<file path="src/rtl/coredma_fifo_ctrl.sv">
// coredma_fifo_ctrl: valid/ready FIFO sequencer around a 2-cycle registered-read SRAM wrapper.
// RAM reads are prefetched into a 3-entry output buffer so pops sustain one word per cycle.
module coredma_fifo_ctrl #(
  parameter int WIDTH  = 128,
  parameter int DEPTH  = 128,
  parameter int AWIDTH = 7,
  parameter int RD_LAT = 2
) (
  input  logic              CLOCK,
  input  logic              RESET_N,
  input  logic              FLUSH,
  input  logic              PUSH_VALID,
  input  logic [WIDTH-1:0]  PUSH_DATA,
  output logic              PUSH_READY,
  output logic              POP_VALID,
  output logic [WIDTH-1:0]  POP_DATA,
  input  logic              POP_READY,
  output logic [AWIDTH+2:0] LEVEL,
  output logic              EMPTY,
  output logic              RAM_WEN,
  output logic [AWIDTH-1:0] RAM_WADDR,
  output logic [WIDTH-1:0]  RAM_WDATA,
  output logic              RAM_REN,
  output logic [AWIDTH-1:0] RAM_RADDR,
  input  logic [WIDTH-1:0]  RAM_RDATA
);
  localparam int CW = AWIDTH + 1;
  localparam int LW = AWIDTH + 3;

  logic [AWIDTH-1:0] wr_ptr;
  logic [AWIDTH-1:0] rd_ptr;
  logic [CW-1:0]     ram_cnt;
  logic [RD_LAT-1:0] rd_vld_sr;
  logic [1:0]        infl;
  logic [WIDTH-1:0]  ob_mem [3];
  logic [1:0]        ob_head;
  logic [1:0]        ob_tail;
  logic [1:0]        ob_cnt;
  logic              push;
  logic              pop;
  logic              issue;
  logic              ret;
  logic [2:0]        ob_credit;

  function automatic logic [1:0] ob_inc(input logic [1:0] p);
    return (p == 2'd2) ? 2'd0 : p + 2'd1;
  endfunction

  always_comb begin
    infl = '0;
    for (int i = 0; i < RD_LAT; i++) infl = infl + 2'(rd_vld_sr[i]);
  end

  assign ret        = rd_vld_sr[RD_LAT-1];
  // RAM slots stay reserved until their read data has come back
  assign PUSH_READY = (LW'(ram_cnt) + LW'(infl)) < LW'(DEPTH);
  assign push       = PUSH_VALID && PUSH_READY;
  assign POP_VALID  = ob_cnt != 2'd0;
  assign pop        = POP_VALID && POP_READY;
  assign ob_credit  = 3'(ob_cnt) + 3'(infl) - 3'(pop);
  assign issue      = (ram_cnt != '0) && (ob_credit < 3'd3);

  assign RAM_WEN   = push;
  assign RAM_WADDR = wr_ptr;
  assign RAM_WDATA = PUSH_DATA;
  assign RAM_REN   = issue;
  assign RAM_RADDR = rd_ptr;
  assign POP_DATA  = ob_mem[ob_head];
  assign LEVEL     = LW'(ram_cnt) + LW'(infl) + LW'(ob_cnt);
  assign EMPTY     = LEVEL == '0;

  always_ff @(posedge CLOCK or negedge RESET_N) begin
    if (!RESET_N) begin
      wr_ptr    <= '0;
      rd_ptr    <= '0;
      ram_cnt   <= '0;
      rd_vld_sr <= '0;
      ob_head   <= '0;
      ob_tail   <= '0;
      ob_cnt    <= '0;
    end else if (FLUSH) begin
      // Clearing the valid shift register drops any read data still in flight
      wr_ptr    <= '0;
      rd_ptr    <= '0;
      ram_cnt   <= '0;
      rd_vld_sr <= '0;
      ob_head   <= '0;
      ob_tail   <= '0;
      ob_cnt    <= '0;
    end else begin
      if (push) wr_ptr <= wr_ptr + AWIDTH'(1);
      if (issue) rd_ptr <= rd_ptr + AWIDTH'(1);
      ram_cnt   <= ram_cnt + CW'(push) - CW'(issue);
      rd_vld_sr <= {rd_vld_sr[RD_LAT-2:0], issue};
      if (ret) ob_tail <= ob_inc(ob_tail);
      if (pop) ob_head <= ob_inc(ob_head);
      ob_cnt    <= ob_cnt + 2'(ret) - 2'(pop);
    end
  end

  always_ff @(posedge CLOCK) begin
    if (ret && !FLUSH) ob_mem[ob_tail] <= RAM_RDATA;
  end

endmodule
</file>
<file path="config.mk">
export PLATFORM = ihp-sg13g2
export DESIGN_NAME = coredma_fifo_ctrl
export DESIGN_NICKNAME = d
export VERILOG_FILES = /design/src/rtl/coredma_fifo_ctrl.sv
export SDC_FILE = /design/constraint.sdc
export NUM_CORES = 1
export LEC_CHECK = 0
export CORE_ASPECT_RATIO = 1.2
export CORE_MARGIN = 20
export CORE_UTILIZATION = 55
export DETAILED_ROUTE_END_ITERATION = 7
export DONT_BUFFER_PORTS = 1
export PLACE_DENSITY = 0.71
export SYNTH_ARGS = -nofsm -noshare
export SYNTH_HDL_FRONTEND = slang
export SYNTH_SLANG_ARGS = --single-unit
</file>
<file path="constraint.sdc">
create_clock -name CLOCK -period 1.9 [get_ports CLOCK]
set_clock_uncertainty 0.05 [all_clocks]
set_input_delay 0.38 -clock CLOCK [delete_from_list [all_inputs] [get_ports CLOCK]]
set_output_delay 0.38 -clock CLOCK [all_outputs]
set_load 0.05 [all_outputs]
</file>
==> flow_metrics.py, run 1 <==
metrics = {
    "cts": {
        "h-tree-depth": 3,
        "clock_sinks": 414,
        "clkTransAtPathRegs_ns": 0.03,
        "numCtsBuffers": 61,
        "ctsLongestPathBuffers": 3,
        "root_buffer": "buf_8",
        "clock_latency_ns": 0.34,
        "cts_tree": "built",
        "hold_buffers": 0,
    },
    "critical_path": {
        "reg2reg_to": "ob_mem[1][91]$_DFFE_PP_",
        "path_delay_family": "XOR/XNOR gates",
        "required_ns": 1.47,
        "critical_path_depth": 8,
        "crit_arrival_ns": 1.51,
        "critPathMostFrequentCell": "o21ai_1",
        "critPathCaptureType": "primary output",
        "rr_worst_depth": 7,
        "regToRegStartpoint": "rd_vld_sr[1]$_DFF_PN0_",
        "critical_path_class": "flop to primary output",
        "cpMaxStageDelayCell": "dfrbpq_2",
        "path_max_fanout": 6,
        "worstPathCellList": "xor2_1 -> o21ai_1 -> a21o_1 -> o21ai_1 -> buf_2 -> nand3_1 -> xnor2_1 -> buf_8",
        "path_buf_inv": 2,
        "cp-start-kind": "flop",
        "cp_slowest_stage_delay_ns": 0.22,
        "crit_start": "rd_vld_sr[0]$_DFF_PN0_",
        "reg2reg_slack_ns": 0.27,
    },
    "global_route": {
        "overflow": 0,
        "grt_max_degree": 39,
        "antenna_found_initial": 0,
        "grt_usage": 0.100,
        "grt_pass1_wl_um": 104000,
        "grt_pass1_vias": 14400,
    },
    "outcome": {
        "violations": "setup timing",
        "outcome": "finished with violations",
    },
    "final_layout": {
        "syn_to_final_growth_pct": 24.0,
        "final_cell_mix": "dfrbpq_1, mux2_1, tiehi",
        "antennaDiodeCount": 0,
        "final_common_cell": "dfrbpq_1",
        "fin_util": 0.693,
        "fill_cells": 2748,
        "final_cell_area_um2": 44500,
        "fin_nets": 2554,
        "final_cells": 2296,
        "drive_above_1_share": 0.131,
    },
    "timing": {
        "max_slew_margin": 0.875,
        "finalHoldViolations": 0,
        "min_period_ns": 1.94,
        "clock.fmax_mhz": 516,
        "holdWs_ns": 0.0477,
        "fanout_violations": 0,
        "rsz0062_at_grt": "yes",
        "slew_viol_final": 0,
        "final.period_utilization": 1.02,
        "setup_viol": 5,
        "setup_ws_ns": -0.0390,
        "tightest_slew_ns": 0.312,
    },
    "hold_path": {
        "min_from": "FLUSH",
        "hp-class": "input port to flop",
        "min_to": "rd_vld_sr[1]$_DFF_PN0_",
        "hold_depth": 1,
    },
    "drt": {
        "via_per_inst": 5.81,
        "drc_errors": 0,
        "wire_per_inst_um": 29.6,
        "dr.pass1.iters": 5,
        "num_vias": 13300,
        "ant_nets": 0,
        "drt_iter0_markers": 563,
        "finalWirelength_um": 68000,
    },
    "synthesis": {
        "synthFlopType": "dfrbpq_1",
        "yosysWarnings": 1,
        "ys_seq_area_frac": 0.565,
        "synth_area_um2": 35900,
        "syn_inst": 1772,
        "ys_types": 37,
        "ys_ff_latch": 414,
        "syn_avg_cell_area_um2": 20.3,
    },
    "floorplan": {
        "die_w_um": 273,
        "die_y_um": 320,
        "start_util": 0.559,
        "placementRows": 73,
        "die_area_um2": 87400,
        "core_area_um2": 64200,
        "io_pins": 546,
        "floorplan.tapcells": 0,
    },
    "power": {
        "finalPower_mw": 35.0,
        "power.leakage_nw": 1610,
        "p_per_area_nw_per_um2": 786,
        "ir_worst_vdd_v": 0.0165,
    },
    "place": {
        "dpl.cell_count": 2219,
        "place_congestion": 0.545,
        "dpl_cell_area_um2": 41400,
        "portBuffers": 0,
        "dp_hpwl_um": 53300,
    },
    "flow_run": {
        "drv_cap": 0,
    },
}
==> timing repair <==
item | CTS | global route
setup endpoints to repair | 118 | 96
setup buffers | 9 | 3
resized for setup | 29 | 35
pin swaps | 9 | 18
==> routing by layer <==
| metal | vias to the layer above | part of all wire | track usage | routed length (µm) |
|---|---|---|---|---|
| Metal5 | - | 0.000015 | 0 | 1 |
| Metal4 | 2 | 0.020 | 0.00364 | 1330 |
| Metal1 | 6908 | - | - | - |
| Metal2 | 6202 | 0.54 | 0.245 | 36600 |
| Metal3 | 231 | 0.44 | 0.161 | 30100 |
==> worst max-delay path by stage <==
stage | end | slack, ns
after detailed placement | LEVEL[3] | 0.13
after floorplan | EMPTY | 0.14
after CTS | LEVEL[5] | -0.08
final | LEVEL[5] | -0.04
after global placement | LEVEL[5] | 0.19
after global routing | LEVEL[5] | -0.20
==> layout make-up <==
class                   count  area, µm²  share of cell area
multi-input cells        1080      13300               0.300
clock buffers              65       2750              0.0618
flip-flops and latches    414      20300               0.456
inverters                  13       76.2             0.00171
repair buffers            338       5250               0.118
tie cells                 385       2790              0.0628
clock inverters             1       7.26            0.000163
==> Yosys cell counts (3+ instances only) <==
master,instances,share of area
nor2b_1,8,0.0020
buf_4,11,0.0044
inv_1,13,0.0020
xnor2_1,14,0.0057
xor2_1,14,0.0057
buf_2,49,0.012
and3_1,3,0.0011
buf_8,6,0.0039
and2_1,133,0.034
o21ai_1,137,0.035
dfrbpq_1,414,0.56
nor3_1,10,0.0025
buf_1,196,0.040
nor2_1,37,0.0075
nand3_1,14,0.0035
nand2_1,142,0.029
nand4_1,6,0.0018
a21oi_1,139,0.035
nand2b_1,6,0.0015
mux2_1,396,0.20
==> sequential cells by signal (all words and copies together) (netlist names) <==
name       flops
ram_cnt        8
ob_mem       384
RAM_WADDR      7
ob_cnt         2
RAM_RADDR      7
ob_head        2
rd_vld_sr      2
ob_tail        2
==> worst register-to-register path, stage delays in order (launching register included) <==
cell and delay [ns]:
dfrbpq_2 0.22, buf_1 0.14, nand2b_1 0.11, nor3_1 0.15, buf_1 0.20, buf_2 0.20
buf_1 0.22, mux2_1 0.21
==> kinds of logic after synthesis <==
family,share of synthesized area
flops,0.565
mux,0.200
simple gates,0.0868
compound gates,0.0727
buf+inv,0.0636
xor+xnor,0.0113
other cells,0.000404
==> where the power goes <==
group,switching [mW],internal (mW)
Clock,2.46,4.60
Combinational,5.24,5.43
Sequential,1.12,16.1
==> through the flow <==
| stage | TNS (ns) | setup WS [ns] |
|---|---|---|
| floorplan | 0 | 0.142 |
| global placement | 0 | 0.191 |
| detailed placement | 0 | 0.131 |
| CTS | -0.364 | -0.0770 |
| global route | -1.08 | -0.198 |
| finish | -0.110 | -0.0390 |
No activity file was read; power rests on OpenSTA's default activity.
==> run 2: changes to the inputs <==
==> constraint.sdc (replaced) <==
create_clock -name CLOCK -period 2.15 [get_ports CLOCK]
set_clock_uncertainty 0.05 [all_clocks]
set_input_delay 0.43 -clock CLOCK [delete_from_list [all_inputs] [get_ports CLOCK]]
set_output_delay 0.43 -clock CLOCK [all_outputs]
set_load 0.05 [all_outputs]
==> run 2 against run 1 <==
  * The flow now finishes without violations
  * Die area stayed put
  * Global-route usage is 0.16 points lower
  * Critical path type unchanged
  * Routed wire length shrank 0.88%
  * Critical path depth unchanged
  * Clock-buffer cell count stayed put
  * Worst setup slack improved by 0.12 ns
  * Non-clock buffer count rose by 1
  * Combinational power is 13% lower
  * Cell count is essentially flat
  * Via count shrank 1.5%
  * Sequential share of layout area rose by 0.42 points
  * Highest routed layer is now Metal4
==> flow_metrics.py, run 2 (synthesized netlist as in run 1, its figures left out) <==
metrics = {
    "timing": {
        "slew_viol_final": 0,
        "setup_ws_ns": 0.0852,
        "setup_viol": 0,
        "max_slew_margin": 0.845,
        "fin_setup_tns_ns": 0,
        "clock.fmax_mhz": 484,
        "finalHoldViolations": 0,
        "final.period_utilization": 0.960,
        "min_period_ns": 2.06,
        "rsz0062_at_grt": "yes",
        "fanout_violations": 0,
        "tightest_slew_ns": 0.389,
    },
    "cts": {
        "ctsLongestPathBuffers": 3,
        "clkTransAtPathRegs_ns": 0.03,
        "root_buffer": "buf_8",
        "numCtsBuffers": 61,
        "h-tree-depth": 3,
        "cts_tree": "built",
        "hold_buffers": 0,
        "clock_sinks": 414,
        "clock_latency_ns": 0.34,
    },
    "critical_path": {
        "regToRegStartpoint": "ram_cnt[0]$_DFF_PN0_",
        "reg2reg_to": "RAM_WADDR[6]$_DFFE_PN0P_",
        "cpMaxStageDelayCell": "dfrbpq_1",
        "critical_path_depth": 8,
        "required_ns": 1.67,
        "reg2reg_slack_ns": 0.36,
        "path_max_fanout": 6,
        "worstPathCellList": "xor2_1 -> o21ai_1 -> a21o_1 -> o21ai_1 -> buf_2 -> nand3_1 -> xnor2_1 -> buf_8",
        "cp-endpoint": "LEVEL[5]",
        "path_delay_family": "compound AO/OA/AOI/OAI gates",
        "path_buf_inv": 2,
        "critPathMostFrequentCell": "o21ai_1",
        "critical_path_class": "flop to primary output",
        "crit_arrival_ns": 1.58,
        "cp-start-kind": "flop",
        "crit_start": "rd_vld_sr[0]$_DFF_PN0_",
        "critPathCaptureType": "primary output",
        "rr_worst_depth": 9,
        "cp_slowest_stage_delay_ns": 0.24,
    },
    "place": {
        "place_ws_ns": 0.203,
        "dpl.cell_count": 2228,
        "place_congestion": 0.552,
        "portBuffers": 0,
        "dp_hpwl_um": 53100,
        "dpl_cell_area_um2": 41300,
    },
    "final_layout": {
        "regMostFlops": "ob_mem",
        "final_cell_mix": "dfrbpq_1, mux2_1, tiehi",
        "final_cells": 2297,
        "syn_to_final_growth_pct": 22.9,
        "final_common_cell": "dfrbpq_1",
        "final_cell_area_um2": 44100,
        "top_regs": "ob_mem: 384 flops, ram_cnt: 8 flops",
        "drive_above_1_share": 0.113,
        "fin_nets": 2555,
        "largest_reg_flops": 384,
        "antennaDiodeCount": 0,
    },
    "outcome": {
        "outcome": "finished, final reports clean",
    },
    "drt": {
        "ant_nets": 0,
        "wire_per_inst_um": 29.4,
        "num_vias": 13100,
        "dr.pass1.iters": 5,
        "via_per_inst": 5.72,
        "drc_errors": 0,
        "finalWirelength_um": 67400,
        "drt_iter0_markers": 551,
    },
    "floorplan": {
        "core_area_um2": 64200,
        "placementRows": 73,
        "start_util": 0.559,
        "die_w_um": 273,
        "die_area_um2": 87400,
        "floorplan.tapcells": 0,
        "io_pins": 546,
        "die_y_um": 320,
    },
    "global_route": {
        "gr-max-usage-layer": "Metal2",
        "overflow": 0,
        "use_metal2": 0.242,
        "metal4_usage": 0.00320,
        "grt_use_metal3": 0.159,
        "grt_usage": 0.0989,
        "grt_max_degree": 39,
        "antenna_found_initial": 0,
        "grt_pass1_wl_um": 102000,
        "grt_pass1_vias": 14000,
    },
    "flow_run": {
        "drv_cap": 0,
    },
    "power": {
        "ir_worst_vdd_v": 0.0117,
        "power.leakage_nw": 1610,
        "p_per_area_nw_per_um2": 697,
    },
    "hold_path": {
        "hp-class": "input port to flop",
    },
}
run 2: worst min-delay path by stage:
stage	slack, ns	endpoint	from	cells past startpoint
6_report	0.10	RAM_WADDR[3]$_DFFE_PN0P_	FLUSH	1
5_1_grt	0.06	RAM_WADDR[0]$_DFFE_PN0P_	FLUSH	1
4_1_cts	0.07	RAM_RADDR[0]$_DFFE_PN0P_	FLUSH	1
3_5_place_dp	0.26	ob_mem[1][19]$_DFFE_PP_	ob_mem[1][19]$_DFFE_PP_	1
3_3_place_gp	0.26	ob_mem[1][113]$_DFFE_PP_	ob_mem[1][113]$_DFFE_PP_	1
2_1_floorplan	0.25	ob_mem[1][0]$_DFFE_PP_	ob_mem[1][0]$_DFFE_PP_	1
run 2: power breakdown:
| part | total (mW) | switching (mW) | internal (mW) |
|---|---|---|---|
| combinational | 9.26 | 4.60 | 4.67 |
| clock | 6.24 | 2.17 | 4.06 |
| sequential | 15.2 | 0.977 | 14.2 |
run 2: layout make-up:
class / instances / area (µm²)
multi-input combinational: 1080 / 13300
clock inverter: 1 / 7.26
timing repair buffer: 339 / 4860
fill: 2812 / 20100
clock buffer: 65 / 2750
sequential: 414 / 20300
inverter: 13 / 72.6
tie: 385 / 2790
run 2: stage by stage:
step	utilization	power, mW	hold slack (ns)
floorplan	-	20.7	0.248
global placement	0.642	24.4	0.257
detailed placement	0.642	24.6	0.258
CTS	0.685	30.9	0.0681
global route	0.687	31.8	0.0583
finish	0.687	30.7	0.102
run 2: repair_timing:
| action | 4_1_cts | 5_1_grt |
|---|---|---|
| cloned | 0 | 0 |
| endpoints found under the setup margin | 7 | 74 |
| pin swaps | 2 | 3 |
| gates resized for setup | 3 | 21 |
| setup buffers | 1 | 2 |
run 2: per-layer routing:
metal / routed length (µm) / part of all wire / vias to the layer above
Metal1: - / - / 6920
Metal2: 36600 / 0.54 / 6035
Metal3: 29600 / 0.44 / 191
Metal4: 1200 / 0.018 / 0
Metal5: 0 / 0 / -
run 2: worst register-to-register path, stage delays in order, from the launching register on:
cell,delay (ns)
dfrbpq_1,0.21
buf_1,0.15
o21ai_1,0.14
a21oi_1,0.11
buf_1,0.16
a21oi_2,0.20
buf_2,0.25
nand4_1,0.19
xor2_1,0.14
nor2_1,0.07
